Note: the PDK is modified. The flow below ran on IHP SG13G2 with a modified .lib file, in which the cells' delays, pin capacitances and power were randomly rescaled. The results are therefore not those of the original IHP SG13G2. The other PDK files (.lef, .gds, wire RC) are unchanged.

### src/rtl/vga_timing_gen_if.sv
// vga_timing_gen_if: raster timing bundle between the timing generator and
// its consumers (RGB pixel fetch stage, VGA connector).
//   pix_ce          pixel clock enable (into the generator)
//   count_rgb       horizontal position 0..H_TOTAL-1
//   reset_count_rgb vertical position 0..V_TOTAL-1
//   h_sync, v_sync  sync pulses
//   active          visible-area flag
//   line_start      one-clk pulse on entering column 0
//   frame_start     one-clk pulse on entering (0,0)
//   pix_addr        linear visible-pixel address (VGA_PIX_ADDR_EN only)
// Modports: master = generator side, slave = consumer side.
interface vga_timing_gen_if;
  logic        pix_ce;
  logic [10:0] count_rgb;
  logic [9:0]  reset_count_rgb;
  logic        h_sync;
  logic        v_sync;
  logic        active;
  logic        line_start;
  logic        frame_start;
`ifdef VGA_PIX_ADDR_EN
  logic [18:0] pix_addr;
`endif

  modport master (
    input  pix_ce,
    output count_rgb, reset_count_rgb, h_sync, v_sync, active,
           line_start, frame_start
`ifdef VGA_PIX_ADDR_EN
    , output pix_addr
`endif
  );

  modport slave (
    output pix_ce,
    input  count_rgb, reset_count_rgb, h_sync, v_sync, active,
           line_start, frame_start
`ifdef VGA_PIX_ADDR_EN
    , input pix_addr
`endif
  );
endinterface

### src/rtl/vga_timing_gen.sv
// vga_timing_gen: 800x600@60 Hz VGA raster timing generator.
// Ports:
//   clk    pixel-domain clock (40 MHz nominal)
//   rst_n  asynchronous active-low reset
//   vga    vga_timing_gen_if.master (pix_ce in; positions, syncs, active,
//          line/frame strobes and optional pix_addr out)
// Optional feature: define VGA_PIX_ADDR_EN to add the pix_addr output.
// Every output is registered from the next-state position, so outputs always
// match the counter values presented alongside them.
module vga_timing_gen #(
  parameter int unsigned H_ACTIVE = 800,
  parameter int unsigned H_FP     = 40,
  parameter int unsigned H_SYNC   = 128,
  parameter int unsigned H_BP     = 88,
  parameter int unsigned V_ACTIVE = 600,
  parameter int unsigned V_FP     = 1,
  parameter int unsigned V_SYNC   = 4,
  parameter int unsigned V_BP     = 23,
  parameter bit          SYNC_POL = 1'b1
) (
  input  logic             clk,
  input  logic             rst_n,
  vga_timing_gen_if.master vga
);
  localparam int unsigned H_TOTAL = H_ACTIVE + H_FP + H_SYNC + H_BP;
  localparam int unsigned V_TOTAL = V_ACTIVE + V_FP + V_SYNC + V_BP;

  localparam logic [10:0] H_LAST     = 11'(H_TOTAL - 1);
  localparam logic [10:0] H_ACT      = 11'(H_ACTIVE);
  localparam logic [10:0] H_ACT_LAST = 11'(H_ACTIVE - 1);
  localparam logic [10:0] H_SYNC_BEG = 11'(H_ACTIVE + H_FP);
  localparam logic [10:0] H_SYNC_END = 11'(H_ACTIVE + H_FP + H_SYNC);
  localparam logic [9:0]  V_LAST     = 10'(V_TOTAL - 1);
  localparam logic [9:0]  V_ACT      = 10'(V_ACTIVE);
  localparam logic [9:0]  V_ACT_LAST = 10'(V_ACTIVE - 1);
  localparam logic [9:0]  V_SYNC_BEG = 10'(V_ACTIVE + V_FP);
  localparam logic [9:0]  V_SYNC_END = 10'(V_ACTIVE + V_FP + V_SYNC);

  logic [10:0] h, h_nxt;
  logic [9:0]  v, v_nxt;
  logic        h_wrap;
  logic        active_nxt, hs_nxt, vs_nxt;
  logic        hs, vs, act, ls, fs;

  // Next-state position; h_wrap doubles as the line strobe source and is
  // only raised on an enabled edge, so strobes fall when pix_ce is low.
  always_comb begin
    h_nxt  = h;
    v_nxt  = v;
    h_wrap = 1'b0;
    if (vga.pix_ce) begin
      if (h == H_LAST) begin
        h_nxt  = '0;
        h_wrap = 1'b1;
        v_nxt  = (v == V_LAST) ? '0 : v + 10'd1;
      end else begin
        h_nxt = h + 11'd1;
      end
    end
  end

  always_comb begin
    active_nxt = (h_nxt < H_ACT) && (v_nxt < V_ACT);
    hs_nxt     = ((h_nxt >= H_SYNC_BEG) && (h_nxt < H_SYNC_END)) ? SYNC_POL : ~SYNC_POL;
    vs_nxt     = ((v_nxt >= V_SYNC_BEG) && (v_nxt < V_SYNC_END)) ? SYNC_POL : ~SYNC_POL;
  end

  always_ff @(posedge clk or negedge rst_n) begin
    if (!rst_n) begin
      h   <= '0;
      v   <= '0;
      act <= 1'b1;
      hs  <= ~SYNC_POL;
      vs  <= ~SYNC_POL;
      ls  <= 1'b0;
      fs  <= 1'b0;
    end else begin
      h   <= h_nxt;
      v   <= v_nxt;
      act <= active_nxt;
      hs  <= hs_nxt;
      vs  <= vs_nxt;
      ls  <= h_wrap;
      fs  <= h_wrap && (v_nxt == '0);
    end
  end

  assign vga.count_rgb       = h;
  assign vga.reset_count_rgb = v;
  assign vga.h_sync          = hs;
  assign vga.v_sync          = vs;
  assign vga.active          = act;
  assign vga.line_start      = ls;
  assign vga.frame_start     = fs;

`ifdef VGA_PIX_ADDR_EN
  logic [18:0] addr;

  // Incrementing rather than multiplying: the address holds across blanking
  // and the first pixel of the next line is one past the held value. Leaving
  // the last visible pixel clears it for the remainder of the frame.
  always_ff @(posedge clk or negedge rst_n) begin
    if (!rst_n) begin
      addr <= '0;
    end else if (vga.pix_ce) begin
      if (active_nxt) begin
        addr <= ((h_nxt == '0) && (v_nxt == '0)) ? '0 : addr + 19'd1;
      end else if ((h == H_ACT_LAST) && (v == V_ACT_LAST)) begin
        addr <= '0;
      end
    end
  end

  assign vga.pix_addr = addr;
`endif
endmodule

### src/flat_wrapper.sv
// flat-port wrapper written by rule: the top's interface ports become plain ports
module vga_timing_gen_flat 
#(
  parameter int unsigned H_ACTIVE = 800,
  parameter int unsigned H_FP     = 40,
  parameter int unsigned H_SYNC   = 128,
  parameter int unsigned H_BP     = 88,
  parameter int unsigned V_ACTIVE = 600,
  parameter int unsigned V_FP     = 1,
  parameter int unsigned V_SYNC   = 4,
  parameter int unsigned V_BP     = 23,
  parameter bit          SYNC_POL = 1'b1
)
  (clk, rst_n, vga_pix_ce, vga_count_rgb, vga_reset_count_rgb, vga_h_sync, vga_v_sync, vga_active, vga_line_start, vga_frame_start);
  vga_timing_gen_if vga_i ();
  input  logic clk;
  input  logic rst_n;
  input wire logic [$bits(vga_i.pix_ce)-1:0] vga_pix_ce;
  output wire logic [$bits(vga_i.count_rgb)-1:0] vga_count_rgb;
  output wire logic [$bits(vga_i.reset_count_rgb)-1:0] vga_reset_count_rgb;
  output wire logic [$bits(vga_i.h_sync)-1:0] vga_h_sync;
  output wire logic [$bits(vga_i.v_sync)-1:0] vga_v_sync;
  output wire logic [$bits(vga_i.active)-1:0] vga_active;
  output wire logic [$bits(vga_i.line_start)-1:0] vga_line_start;
  output wire logic [$bits(vga_i.frame_start)-1:0] vga_frame_start;
  assign vga_i.pix_ce = vga_pix_ce;
  assign vga_count_rgb = vga_i.count_rgb;
  assign vga_reset_count_rgb = vga_i.reset_count_rgb;
  assign vga_h_sync = vga_i.h_sync;
  assign vga_v_sync = vga_i.v_sync;
  assign vga_active = vga_i.active;
  assign vga_line_start = vga_i.line_start;
  assign vga_frame_start = vga_i.frame_start;
  vga_timing_gen #(.H_ACTIVE(H_ACTIVE), .H_FP(H_FP), .H_SYNC(H_SYNC), .H_BP(H_BP), .V_ACTIVE(V_ACTIVE), .V_FP(V_FP), .V_SYNC(V_SYNC), .V_BP(V_BP), .SYNC_POL(SYNC_POL)) u_core (.clk(clk), .rst_n(rst_n), .vga(vga_i));
endmodule
### config.mk
export PLATFORM = ihp-sg13g2
export DESIGN_NAME = vga_timing_gen_flat
export DESIGN_NICKNAME = d
export VERILOG_FILES = /design/src/rtl/vga_timing_gen_if.sv /design/src/rtl/vga_timing_gen.sv /design/src/flat_wrapper.sv
export SDC_FILE = /design/constraint.sdc
export NUM_CORES = 1
export LEC_CHECK = 0
export BUFFER_PORTS_ARGS = -buffer_cell sg13g2_buf_2
export CAP_MARGIN = 20
export CELL_PAD_IN_SITES_DETAIL_PLACEMENT = 0
export CELL_PAD_IN_SITES_GLOBAL_PLACEMENT = 1
export CORE_MARGIN = 24
export CORE_UTILIZATION = 30
export CTS_CLUSTER_DIAMETER = 100
export CTS_CLUSTER_SIZE = 8
export DETAILED_ROUTE_END_ITERATION = 8
export LIB_FILES = /design/modified/sg13g2_stdcell_typ_1p20V_25C.lib
export PLACE_DENSITY_LB_ADDON = 0.1
export SLEW_MARGIN = 0
export SYNTH_ARGS = -nofsm -noshare
export SYNTH_HDL_FRONTEND = slang
export SYNTH_SLANG_ARGS = --single-unit
### constraint.sdc
create_clock -name clk -period 4.6 [get_ports clk]
set_input_delay 0.92 -clock clk [delete_from_list [all_inputs] [get_ports clk]]
set_output_delay 0.92 -clock clk [all_outputs]
set_load 0.005 [all_outputs]
### ihp-sg13g2_excerpts/config.mk
# From ihp-sg13g2/config.mk (excerpt)
# A value set with ?= is a default, which the design's own settings replace.
export DONT_USE_CELLS += \
sg13g2_lgcp_1 \
sg13g2_sighold \
sg13g2_slgcp_1 \
sg13g2_dfrbp_2
export MIN_ROUTING_LAYER    ?= Metal2
export MAX_ROUTING_LAYER    ?= Metal5
### ihp-sg13g2_excerpts/tech.lef
# From ihp-sg13g2/lef/sg13g2_tech.lef (excerpt)
LAYER Metal2
  TYPE ROUTING ;
  DIRECTION VERTICAL ;
  PITCH 0.48 ;
  WIDTH 0.20 ;
END Metal2
LAYER Metal3
  TYPE ROUTING ;
  DIRECTION HORIZONTAL ;
  PITCH 0.42 ;
  WIDTH 0.20 ;
END Metal3
LAYER Metal4
  TYPE ROUTING ;
  DIRECTION VERTICAL ;
  PITCH 0.48 ;
  WIDTH 0.20 ;
END Metal4
LAYER Metal5
  TYPE ROUTING ;
  DIRECTION HORIZONTAL ;
  PITCH 0.42 ;
  WIDTH 0.20 ;
END Metal5
# From ihp-sg13g2/lef/sg13g2_stdcell.lef (excerpt)
SITE CoreSite
  CLASS CORE ;
  SIZE 0.48 BY 3.78 ;
END CoreSite
### ihp-sg13g2_excerpts/setRC.tcl
# From ihp-sg13g2/setRC.tcl (excerpt)
# Resistance in kohm and capacitance in pF, per um of wire. Final timing uses extracted values instead.
set_layer_rc -layer Metal2 -resistance 2.53519E-03 -capacitance 1.69121E-04
set_layer_rc -layer Metal3 -resistance 1.54329E-03 -capacitance 1.82832E-04
set_layer_rc -layer Metal4 -resistance 6.31424E-04 -capacitance 1.66454E-04
set_layer_rc -layer Metal5 -resistance 6.84051E-04 -capacitance 8.57431E-05
set_wire_rc -signal -resistance 2.07259E-03 -capacitance 1.73072E-04
set_wire_rc -clock -resistance 2.48603E-03 -capacitance 1.44812E-04
### ihp-sg13g2_excerpts/modified/cells.lib
/* Modified .lib (not the original IHP SG13G2 values) */
/* Excerpt of the modified library that the flow read. Cells: for some kinds of gate, the type with
   the most instances after synthesis (run 1). Some cells of the worst setup path after synthesis
   (run 1) are included. Some of that path's arcs have their delay table, with only the index points
   near the path's slews and loads. Of an arc's conditions, only those that set its delay on the
   path are kept. Further tables are examples, with their first few index points only. Other cells,
   attributes and tables are omitted. */
/* /design/modified/sg13g2_stdcell_typ_1p20V_25C.lib (modified) */
library (sg13g2_stdcell_typ_1p20V_25C) {
  delay_model : table_lookup;
  capacitive_load_unit (1,pf);
  leakage_power_unit : "1pW";
  time_unit : "1ns";
  voltage_unit : "1V";
  input_threshold_pct_fall : 50;
  input_threshold_pct_rise : 50;
  nom_voltage : 1.2;
  output_threshold_pct_fall : 50;
  output_threshold_pct_rise : 50;
  slew_lower_threshold_pct_fall : 20;
  slew_lower_threshold_pct_rise : 20;
  slew_upper_threshold_pct_fall : 80;
  slew_upper_threshold_pct_rise : 80;
  power_lut_template (POWER_7x7ds1) {
    variable_1 : input_transition_time;
    variable_2 : total_output_net_capacitance;
  }
  lu_table_template (TIMING_DELAY_7x7ds1) {
    variable_1 : input_net_transition;
    variable_2 : total_output_net_capacitance;
  }
  power_lut_template (passive_POWER_7x1ds1) {
    variable_1 : input_transition_time;
  }
  cell (sg13g2_a21o_1) {
    area : 12.7008;
    pin (X) {
      direction : "output";
      function : "((A1*A2)+B1)";
      max_capacitance : 0.3;
      timing () {
        related_pin : "B1";
        timing_sense : positive_unate;
        timing_type : combinational;
        when : "(A1 * !A2)";
        cell_fall (TIMING_DELAY_7x7ds1) {
          index_1 ("0.0186, 0.0966");
          index_2 ("0.001, 0.0234");
          values ( \
            "0.100056, 0.171776", \
            "0.136031, 0.208164" \
          );
        }
      }
    }
    pin (A1) {
      direction : "input";
      capacitance : 0.00328827;
    }
    pin (A2) {
      direction : "input";
      capacitance : 0.00339688;
    }
    pin (B1) {
      direction : "input";
      capacitance : 0.00318427;
    }
  }
  cell (sg13g2_a21oi_1) {
    area : 9.072;
    cell_leakage_power : 77.8444;
    pin (Y) {
      direction : "output";
      function : "!((A1*A2)+B1)";
      max_capacitance : 0.3;
    }
    pin (A1) {
      direction : "input";
      capacitance : 0.00364684;
    }
    pin (A2) {
      direction : "input";
      capacitance : 0.00368988;
    }
    pin (B1) {
      direction : "input";
      capacitance : 0.00348273;
    }
  }
  cell (sg13g2_and2_1) {
    area : 9.072;
    pin (X) {
      direction : "output";
      function : "(A*B)";
      max_capacitance : 0.3;
      timing () {
        related_pin : "B";
        timing_sense : positive_unate;
        timing_type : combinational;
        cell_fall (TIMING_DELAY_7x7ds1) {
          index_1 ("0.0966, 0.174");
          index_2 ("0.001, 0.0234, 0.039");
          values ( \
            "0.0769191, 0.122463, 0.150269", \
            "0.095481, 0.14209, 0.169991" \
          );
        }
      }
    }
    pin (A) {
      direction : "input";
      capacitance : 0.00320363;
    }
    pin (B) {
      direction : "input";
      capacitance : 0.00319551;
    }
  }
  cell (sg13g2_and3_1) {
    area : 12.7008;
    cell_leakage_power : 74.7976;
    pin (X) {
      direction : "output";
      function : "(A*B*C)";
      max_capacitance : 0.3;
    }
    pin (A) {
      direction : "input";
      capacitance : 0.00319501;
    }
    pin (B) {
      direction : "input";
      capacitance : 0.00316816;
    }
    pin (C) {
      direction : "input";
      capacitance : 0.00317832;
    }
  }
  cell (sg13g2_buf_4) {
    area : 14.5152;
    cell_leakage_power : 202.412;
    pin (X) {
      direction : "output";
      function : "A";
      max_capacitance : 1.2;
      timing () {
        related_pin : "A";
        timing_sense : positive_unate;
        timing_type : combinational;
        cell_fall (TIMING_DELAY_7x7ds1) {
          index_1 ("0.0186, 0.0966, 0.174");
          index_2 ("0.001, 0.0936");
          values ( \
            "0.0655668, 0.132978", \
            "0.104837, 0.173308", \
            "0.130751, 0.201412" \
          );
        }
      }
    }
    pin (A) {
      direction : "input";
      capacitance : 0.00484982;
    }
  }
  cell (sg13g2_dfrbpq_1) {
    area : 48.9888;
    cell_leakage_power : 326.73;
    pin (Q) {
      direction : "output";
      function : "IQ";
      max_capacitance : 0.3;
      timing () {
        related_pin : "CLK";
        timing_sense : non_unate;
        timing_type : rising_edge;
        cell_rise (TIMING_DELAY_7x7ds1) {
          index_1 ("0.0186, 0.0966");
          index_2 ("0.001, 0.0234");
          values ( \
            "0.140681, 0.1994", \
            "0.174495, 0.233732" \
          );
        }
      }
    }
    pin (CLK) {
      direction : "input";
      capacitance : 0.00332362;
      internal_power () {
        rise_power (passive_POWER_7x1ds1) {
          index_1 ("0.0186, 0.0966");
          values ( \
            "0.0128143, 0.0123662" \
          );
        }
      }
    }
    pin (D) {
      direction : "input";
      capacitance : 0.00170354;
    }
    pin (RESET_B) {
      direction : "input";
      capacitance : 0.00610399;
    }
    ff (IQ,IQN) {
      clear : "RESET_B'";
      clocked_on : "CLK";
      next_state : "D";
    }
  }
  cell (sg13g2_inv_1) {
    area : 5.4432;
    cell_leakage_power : 47.2524;
    pin (Y) {
      direction : "output";
      function : "!(A)";
      max_capacitance : 0.3;
      timing () {
        related_pin : "A";
        timing_sense : negative_unate;
        timing_type : combinational;
        cell_rise (TIMING_DELAY_7x7ds1) {
          index_1 ("0.0186, 0.0966, 0.174");
          index_2 ("0.001, 0.0234, 0.039");
          values ( \
            "0.0207703, 0.0857459, 0.129418", \
            "0.0402317, 0.128653, 0.174065", \
            "0.0499539, 0.16264, 0.213349" \
          );
        }
      }
    }
    pin (A) {
      direction : "input";
      capacitance : 0.00367034;
    }
  }
  cell (sg13g2_mux2_1) {
    area : 18.144;
    cell_leakage_power : 142.877;
    pin (X) {
      direction : "output";
      function : "(!S*A0)+(S*A1)";
      max_capacitance : 0.3;
      timing () {
        related_pin : "A0";
        timing_sense : positive_unate;
        timing_type : combinational;
        cell_rise (TIMING_DELAY_7x7ds1) {
          index_1 ("0.0186, 0.0966");
          index_2 ("0.001, 0.0234");
          values ( \
            "0.0629876, 0.119291", \
            "0.0913016, 0.14787" \
          );
        }
      }
    }
    pin (A0) {
      direction : "input";
      capacitance : 0.00322544;
    }
    pin (A1) {
      direction : "input";
      capacitance : 0.00334615;
    }
    pin (S) {
      direction : "input";
      capacitance : 0.00585836;
    }
  }
  cell (sg13g2_nand2_1) {
    area : 7.2576;
    cell_leakage_power : 51.9972;
    pin (Y) {
      direction : "output";
      function : "!(A*B)";
      max_capacitance : 0.3;
      internal_power () {
        related_pin : "B";
        rise_power (POWER_7x7ds1) {
          index_1 ("0.0186, 0.0966, 0.174");
          index_2 ("0.001, 0.0234, 0.039");
          values ( \
            "0.00199488, 0.00214576, 0.00212052", \
            "0.00183887, 0.00200654, 0.00201186", \
            "0.00195784, 0.00194348, 0.00198143" \
          );
        }
      }
    }
    pin (A) {
      direction : "input";
      capacitance : 0.00294365;
    }
    pin (B) {
      direction : "input";
      capacitance : 0.00303768;
    }
  }
  cell (sg13g2_nand4_1) {
    area : 10.8864;
    pin (Y) {
      direction : "output";
      function : "!(A*B*C*D)";
      max_capacitance : 0.3;
      timing () {
        related_pin : "C";
        timing_sense : negative_unate;
        timing_type : combinational;
        cell_fall (TIMING_DELAY_7x7ds1) {
          index_1 ("0.174, 0.3294");
          index_2 ("0.001, 0.0234");
          values ( \
            "0.130129, 0.33196", \
            "0.158191, 0.38159" \
          );
        }
      }
      timing () {
        related_pin : "D";
        timing_sense : negative_unate;
        timing_type : combinational;
        cell_fall (TIMING_DELAY_7x7ds1) {
          index_1 ("0.0186, 0.0966");
          index_2 ("0.001, 0.0234");
          values ( \
            "0.0879337, 0.276543", \
            "0.115322, 0.307384" \
          );
        }
      }
    }
    pin (A) {
      direction : "input";
      capacitance : 0.00292845;
    }
    pin (B) {
      direction : "input";
      capacitance : 0.00307055;
    }
    pin (C) {
      direction : "input";
      capacitance : 0.00308965;
    }
    pin (D) {
      direction : "input";
      capacitance : 0.00305933;
    }
  }
  cell (sg13g2_nor2_1) {
    area : 7.2576;
    cell_leakage_power : 47.2664;
    pin (Y) {
      direction : "output";
      function : "!(A+B)";
      max_capacitance : 0.3;
    }
    pin (A) {
      direction : "input";
      capacitance : 0.00334475;
    }
    pin (B) {
      direction : "input";
      capacitance : 0.00321097;
    }
  }
  cell (sg13g2_nor4_2) {
    area : 21.7728;
    pin (Y) {
      direction : "output";
      function : "!(A+B+C+D)";
      max_capacitance : 0.6;
      timing () {
        related_pin : "B";
        timing_sense : negative_unate;
        timing_type : combinational;
        cell_rise (TIMING_DELAY_7x7ds1) {
          index_1 ("0.0186, 0.0966");
          index_2 ("0.001, 0.0468");
          values ( \
            "0.121298, 0.434578", \
            "0.15022, 0.465015" \
          );
        }
      }
    }
    pin (A) {
      direction : "input";
      capacitance : 0.00633477;
    }
    pin (B) {
      direction : "input";
      capacitance : 0.00628888;
    }
    pin (C) {
      direction : "input";
      capacitance : 0.00623927;
    }
    pin (D) {
      direction : "input";
      capacitance : 0.00608737;
    }
  }
  cell (sg13g2_o21ai_1) {
    area : 9.072;
    cell_leakage_power : 102.578;
    pin (Y) {
      direction : "output";
      function : "!((A1+A2)*B1)";
      max_capacitance : 0.3;
      timing () {
        related_pin : "A1";
        timing_sense : negative_unate;
        timing_type : combinational;
        cell_rise (TIMING_DELAY_7x7ds1) {
          index_1 ("0.0186, 0.0966");
          index_2 ("0.001, 0.0234, 0.039");
          values ( \
            "0.0701836, 0.234808, 0.347533", \
            "0.100116, 0.268834, 0.381856" \
          );
        }
      }
    }
    pin (A1) {
      direction : "input";
      capacitance : 0.00367499;
    }
    pin (A2) {
      direction : "input";
      capacitance : 0.00364125;
    }
    pin (B1) {
      direction : "input";
      capacitance : 0.0034985;
    }
  }
  cell (sg13g2_or2_1) {
    area : 9.072;
    cell_leakage_power : 67.788;
    pin (X) {
      direction : "output";
      function : "(A+B)";
      max_capacitance : 0.3;
      timing () {
        related_pin : "A";
        timing_sense : positive_unate;
        timing_type : combinational;
        cell_fall (TIMING_DELAY_7x7ds1) {
          index_1 ("0.174, 0.3294, 0.6408");
          index_2 ("0.001, 0.0234, 0.039");
          values ( \
            "0.104094, 0.153116, 0.179642", \
            "0.125805, 0.177321, 0.204244", \
            "0.155714, 0.212437, 0.240015" \
          );
        }
      }
    }
    pin (A) {
      direction : "input";
      capacitance : 0.002765;
    }
    pin (B) {
      direction : "input";
      capacitance : 0.00257277;
    }
  }
  cell (sg13g2_xnor2_1) {
    area : 14.5152;
    cell_leakage_power : 93.4882;
    pin (Y) {
      direction : "output";
      function : "!(A^B)";
      max_capacitance : 0.3;
      timing () {
        related_pin : "A";
        timing_sense : non_unate;
        timing_type : combinational;
        cell_rise (TIMING_DELAY_7x7ds1) {
          index_1 ("0.0186, 0.0966");
          index_2 ("0.001, 0.0234, 0.039");
          values ( \
            "0.041885, 0.14354, 0.212787", \
            "0.0630921, 0.168309, 0.237837" \
          );
        }
      }
      internal_power () {
        related_pin : "B";
        rise_power (POWER_7x7ds1) {
          index_1 ("0.0186, 0.0966, 0.174");
          index_2 ("0.001, 0.0234, 0.039");
          values ( \
            "0.00763647, 0.00760474, 0.00743148", \
            "0.00731277, 0.00746412, 0.00742734", \
            "0.00731813, 0.0074775, 0.00742471" \
          );
        }
      }
    }
    pin (A) {
      direction : "input";
      capacitance : 0.00764563;
    }
    pin (B) {
      direction : "input";
      capacitance : 0.0069201;
    }
  }
}
# results with the modified .lib
Use of the excerpt's cells after synthesis (run 1)
- instances and area (cell ; number ; area (µm²)):
    dfrbpq_1 ; 26 ; 1273.7
    nand2_1 ; 18 ; 130.6
    xnor2_1 ; 11 ; 159.7
    inv_1 ; 9 ; 49.0
    nand4_1 ; 8 ; 87.1
    nor2_1 ; 8 ; 58.1
    a21oi_1 ; 5 ; 45.4
    o21ai_1 ; 5 ; 45.4
    or2_1 ; 5 ; 45.4
    a21o_1 ; 3 ; 38.1
    mux2_1 ; 2 ; 36.3
    and3_1 ; 2 ; 25.4
    and2_1 ; 2 ; 18.1
    nor4_2 ; 1 ; 21.8
    buf_4 ; 1 ; 14.5
    types not in the excerpt (13) ; 42 ; 451.7
    total ; 148 ; 2500.2

Cell delays on the worst setup path before layout (run 1)
Ideal clock, no wire load.
- path type: in2reg
- input arrival: 0.9200 ns
- arcs (cell ; pins ; edge in and out ; slew at the input (ns) ; fanout ; load capacitance (pF) ; cell delay (ns)):
    nand4_1 ; D -> Y ; rise -> fall ; 0.0000 ; 4 ; 0.0164 ; 0.2105
    or2_1 ; A -> X ; fall -> fall ; 0.2269 ; 1 ; 0.0046 ; 0.1196
    buf_4 ; A -> X ; fall -> fall ; 0.0269 ; 6 ; 0.0226 ; 0.0855
    nor4_2 ; B -> Y ; fall -> rise ; 0.0339 ; 7 ; 0.0271 ; 0.3056
    nand4_1 ; C -> Y ; rise -> fall ; 0.3274 ; 2 ; 0.0061 ; 0.2087
    and2_1 ; B -> X ; fall -> fall ; 0.1396 ; 1 ; 0.0031 ; 0.0916
    a21o_1 ; B1 -> X ; fall -> fall ; 0.0198 ; 1 ; 0.0017 ; 0.1029
- arrival: 2.0443 ns
- required time: 4.4919 ns
- setup slack: 2.4476 ns

# results with the modified .lib
==> impl_metrics.ini, run 1 <==
[outcome]
status = finished, final reports clean

[power_and_ir_drop]
fin_total_pwr_mw = 0.661
powerDensity_nw_per_um2 = 230
peakVddDrop_uv = 1250
p_leak_nw = 283

[floorplanning]
core_sq_um = 7930
die-area_sq_um = 19400
ios = 29
nWellTaps = 0
core.rowCount = 23
start_util = 0.315
die_y_microns = 139
fp.dieW_microns = 139

[worst_setup_path]
reg2reg_depth = 6
worstPathRequired_ns = 4.71
cp-end-kind = flip-flop
cp.arrival_ns = 2.42
crit_path_max_fanout = 7
rrSetupSlack_ns = 2.85
startpoint_type = primary input
crit_type = primary input to flip-flop

[logic_synthesis]
synth_simple_gate_area_frac = 0.287
synth_compound_area_frac = 0.0675
synth_xor_xnor_area_share = 0.0929
yosys_register_bits = 26
yosys.area.top_type = dfrbpq_1
synth_area_sq_um = 2500
synth_cell_types = 28
ys_seq_area_frac = 0.509
syn_inst = 148
yosysWarnings = 1
yosysTopAreaCellShare = 0.509
synthMuxAreaShare = 0.0145
synthesis.nets = 151
ys.flop_type = dfrbpq_1
synth_area_leaders = dfrbpq_1 51%, xnor2_1 6.4%, nand2_1 5.2%
synth.avg_cell_area_sq_um = 16.9
synth_comb_area_leader = simple AND/OR/NAND/NOR gates

[global_route]
gr-max-usage-layer = Metal2
grt_pass1_vias = 1249
grtUsagemetal3 = 0.0657
grt_pass1_wl_microns = 7920
grt_antenna_before_repair = 0
grt_max_degree = 9
grt-ovfl-total = 0
grtUsagemetal2 = 0.0831
metal4_usage = 0
grt_use_total = 0.0368

[routing]
ant_nets = 0
route.metal4.wl_microns = 32
vias_per_cell = 6.06
wirelength_microns = 5020
vias = 1146
drt-metal2-wl_microns = 2520
metal3_length_microns = 2470
dr.pass1.iters = 4
drt_iter0_drc = 84
wl_per_cell_microns = 26.6
drc = 0

[clock_tree]
clkTransAtPathRegs_ns = 0.05
clock-sinks = 26
holdBufCountCts = 0
h-tree-depth = 2
cts_tree = built
clk_path_buf_depth = 2
cts_resized = 0
root_buffer = buf_4
numCtsBuffers = 5
cts_setup_buffers = 0
clk_latency_ns = 0.22

[final_layout]
drive_gt1_frac = 0.196
antennaDiodeCount = 0
area_delta_synth_final_pct = 15.2
utilization = 0.363
nNetsFinal = 192

[placement]
hpwlAfterDp_microns = 3990
gp_congestion = 0.502
place_ws_ns = 2.03
io_buffers = 28

[timing]
drv_fanout = 0
rsz0062_at_grt = false
fin_skew_ns = 0.00531
worst_pin_slew_ns = 0.456
relSlewSlack = 0.818
fin_crit_ns = 2.31
holdWs_ns = 0.281
drv_slew = 0
setup_slack_ns = 2.29
setup_viol = 0
fmax_ghz = 0.433
hold_viol = 0
setup_tns_ns = 0
post-route-period-util = 0.502

[job]
cap_violations = 0

[min_path]
hold_depth = 1
hold_class = flip-flop to flip-flop
[metrics by stage]
step | instance area (sq um) | std cells
final | 2880 | 189
after global routing | 2880 | 189
after CTS | 2880 | 189
after detailed placement | 2790 | 182
after global placement | 2790 | 182
after floorplan | 2500 | 148
[kinds of logic (layout without fill, tap and decap cells)]
group	Yosys count	after routing
mux	2	2
xor+xnor	16	16
buf+inv	11	52
compound gates	16	16
flops	26	26
simple gates	77	77
[path summary, 6_finish.rpt]
path                                                   start                                      end
hold reg to reg            u_core.vga.count_rgb[2]$_DFF_PN0_        u_core.vga.count_rgb[2]$_DFF_PN0_
hold / removal             u_core.vga.count_rgb[2]$_DFF_PN0_        u_core.vga.count_rgb[2]$_DFF_PN0_
setup / recovery                                  vga_pix_ce              u_core.vga.active$_DFF_PN1_
setup reg to reg           u_core.vga.count_rgb[0]$_DFF_PN0_              u_core.vga.active$_DFF_PN1_
min in group asynchronous                              rst_n  u_core.vga.reset_count_rgb[7]$_DFF_PN0_
max in group asynchronous                              rst_n        u_core.vga.count_rgb[5]$_DFF_PN0_
[power by group]
part | total (mW) | switching (mW) | internal [mW]
sequential | 0.442 | 0.0321 | 0.410
clock | 0.107 | 0.0557 | 0.0510
combinational | 0.112 | 0.0564 | 0.0553
[final cells by class]
| class | instances | area (sq um) |
|---|---|---|
| inverters | 9 | 49.0 |
| clock buffers | 7 | 90.7 |
| flip-flops and latches | 26 | 1270 |
| multi-input cells | 111 | 1150 |
| fillers | 520 | 5050 |
| repair buffers | 36 | 312 |
[synthesized netlist by cell type, drive strengths merged (2+ instances only)]
cell	n
buf	2
nor3	7
or4	2
nor2	8
nor4	7
xor2	5
nor2b	4
and3	2
dfrbpq	26
or2	5
nand3	6
nand2	18
nand2b	6
a21oi	6
mux2	2
xnor2	11
o21ai	5
inv	9
nand4	8
a21o	3
and2	2
[state kept, by name, indices dropped and copies added, names as in the netlist]
| signal | flops |
|---|---|
| u_core.vga.frame_start | 1 |
| u_core.vga.count_rgb | 11 |
| u_core.vga.reset_count_rgb | 10 |
| u_core.vga.active | 1 |
| u_core.vga.v_sync | 1 |
| u_core.vga.h_sync | 1 |
| u_core.vga.line_start | 1 |
[cells in the final DEF (no fill, tap or decap), types with 2 or more instances in the layout]
master	netlist	final
buf_2	1	30
dfrbpq_1	26	26
nand2_1	18	18
xnor2_1	11	11
inv_1	9	9
nand4_1	8	8
nor2_1	8	8
buf_1	0	8
nor3_1	7	7
nor4_1	6	6
nand2b_1	6	6
nand3_1	6	6
or2_1	5	5
o21ai_1	5	5
a21oi_1	5	5
xor2_1	5	5
buf_4	1	5
nor2b_1	4	4
a21o_1	3	3
or4_1	2	2
and2_1	2	2
and3_1	2	2
mux2_1	2	2
[worst max-delay path: stages]
cell and delay, ns:
buf_2 0.08, nand4_1 0.28, or2_1 0.19, nor4_2 0.43
a21oi_2 0.20, a221oi_1 0.24, o21ai_1 0.08
[layer usage]
layer / vias up / part of all wire
Metal5: - / 0
Metal4: 0 / 0.0064
Metal3: 4 / 0.49
Metal1: 614 / -
Metal2: 528 / 0.50
(Power assumes the default switching activity.)
==> run 2, diff against run 1 <==
clock period = 2.37 ns   (was 4.6 ns; I/O delays follow)
# results with the modified .lib
==> impl_metrics.ini, run 2 (synthesis gave the netlist of run 1 again) <==
[clock_tree]
cts_resized = 0
clock-sinks = 26
root_buffer = buf_4
numCtsBuffers = 5
cts_setup_buffers = 0
cts_tree = built
clk_path_buf_depth = 2
clkTransAtPathRegs_ns = 0.06
holdBufCountCts = 0
h-tree-depth = 2
clk_latency_ns = 0.22

[floorplanning]
die-area_sq_um = 19400
die_y_microns = 139
nWellTaps = 0
ios = 29
start_util = 0.315
core_sq_um = 7930
fp.dieW_microns = 139
core.rowCount = 23

[global_route]
grt_pass1_vias = 1230
grt-ovfl-total = 0
grt_antenna_before_repair = 0
grt_use_total = 0.0379
grt_max_degree = 9
grt_pass1_wl_microns = 8040

[power_and_ir_drop]
p_int_mw = 1.00
clkPwrFrac = 0.161
switchingPower_mw = 0.288
swShare = 0.223
power_frac_seq = 0.664
p_comb_frac = 0.175
powerDensity_nw_per_um2 = 446
fin_total_pwr_mw = 1.29
p_leak_nw = 279
peakVddDrop_uv = 2630

[worst_setup_path]
reg2reg_depth = 6
cpMaxStageDelayCell = nor4_2
rrSetupSlack_ns = 0.69
crit_path_cell_trace = buf_2 > nand4_1 > or2_1 > nor4_2 > a21oi_2 > a221oi_1 > o21ai_1
cp-end-kind = flip-flop
max_stage_delay_ns = 0.38
crit_path_max_fanout = 7
r2r-end = u_core.vga.active$_DFF_PN1_
crit_type = primary input to flip-flop
reg2reg_from = u_core.vga.count_rgb[0]$_DFF_PN0_
startpoint_type = primary input
worstPathRequired_ns = 2.48
cp.arrival_ns = 1.89

[timing]
drv_fanout = 0
fin_crit_ns = 1.78
fmax_ghz = 0.562
drv_slew = 0
hold_viol = 0
worst_pin_slew_ns = 0.397
fin_skew_ns = 0.00258
post-route-period-util = 0.751
relSlewSlack = 0.842
setup_tns_ns = 0
holdWs_ns = 0.281
setup_viol = 0
setup_slack_ns = 0.591
rsz0062_at_grt = false

[final_layout]
largest_reg_flops = 11
nNetsFinal = 194
utilization = 0.365
final_common_cell = buf_2
stdcell_area_sq_um = 2890
area_delta_synth_final_pct = 15.7
drive_gt1_frac = 0.194
layout_common_cells = 30 x buf_2, 26 x dfrbpq_1, 18 x nand2_1
antennaDiodeCount = 0
nFillCells = 537
fin_cells = 191

[routing]
drt-metal2-wl_microns = 2350
ant_nets = 0
wl_per_cell_microns = 26.4
metal3_length_microns = 2630
vias = 1174
drc = 0
route.metal4.wl_microns = 56
vias_per_cell = 6.15
wirelength_microns = 5040
dr.pass1.iters = 4
drt_iter0_drc = 66

[min_path]
min_to = u_core.vga.count_rgb[2]$_DFF_PN0_
hold_start = u_core.vga.count_rgb[2]$_DFF_PN0_
hold_class = flip-flop to flip-flop
hold_depth = 1

[placement]
gp_congestion = 0.501
place_area_sq_um = 2800
io_buffers = 28
hpwlAfterDp_microns = 4080
place_ws_ns = 0.331
dp.cells = 184

[outcome]
status = finished, final reports clean

[job]
cap_violations = 0
## run 2: cell count changes in the layout (fill, tap and decap cells not counted), sizes merged
cell  previous run  this run
buf             43        45
## run 2: worst max-delay path, delay by kind of cell
kind            cells  cell delay (ns)
simple gates        3             0.85
compound gates      3             0.48
buf+inv             1             0.08
## run 2: area by class of cell
type | instances | area, sq um | area share
Sequential cell | 26 | 1270 | 0.440
Multi-Input combinational cell | 111 | 1150 | 0.399
Timing Repair Buffer | 38 | 327 | 0.113
Clock buffer | 7 | 90.7 | 0.0313
Inverter | 9 | 49.0 | 0.0169
## run 2: layer usage
metal | GRT usage | vias to the layer above | share of wire
Metal2 | 0.0857 | 544 | 0.47
Metal4 | 0.000237 | 0 | 0.011
Metal1 | - | 620 | -
Metal3 | 0.0673 | 10 | 0.52
Metal5 | 0 | - | 0
## run 2: how the worst max path moves through the flow
| stage | from | endpoint | slack (ns) | cells past startpoint |
|---|---|---|---|---|
| finish | vga_pix_ce | u_core.vga.active$_DFF_PN1_ | 0.59 | 7 |
| global route | vga_pix_ce | u_core.vga.active$_DFF_PN1_ | 0.41 | 7 |
| CTS | vga_pix_ce | u_core.vga.active$_DFF_PN1_ | 0.56 | 7 |
| detailed placement | vga_pix_ce | u_core.vga.active$_DFF_PN1_ | 0.33 | 7 |
| global placement | vga_pix_ce | u_core.vga.active$_DFF_PN1_ | 0.43 | 7 |
| floorplan | vga_pix_ce | u_core.vga.reset_count_rgb[6]$_DFF_PN0_ | 0.66 | 7 |
## run 2: power by group through the flow
stage	Clock [mW]	Sequential [mW]	Combinational (mW)
2_1_floorplan	0	0.861	0.127
3_3_place_gp	0	0.865	0.234
3_5_place_dp	0	0.867	0.234
4_1_cts	0.215	0.857	0.235
5_1_grt	0.233	0.866	0.259
6_report	0.208	0.857	0.226
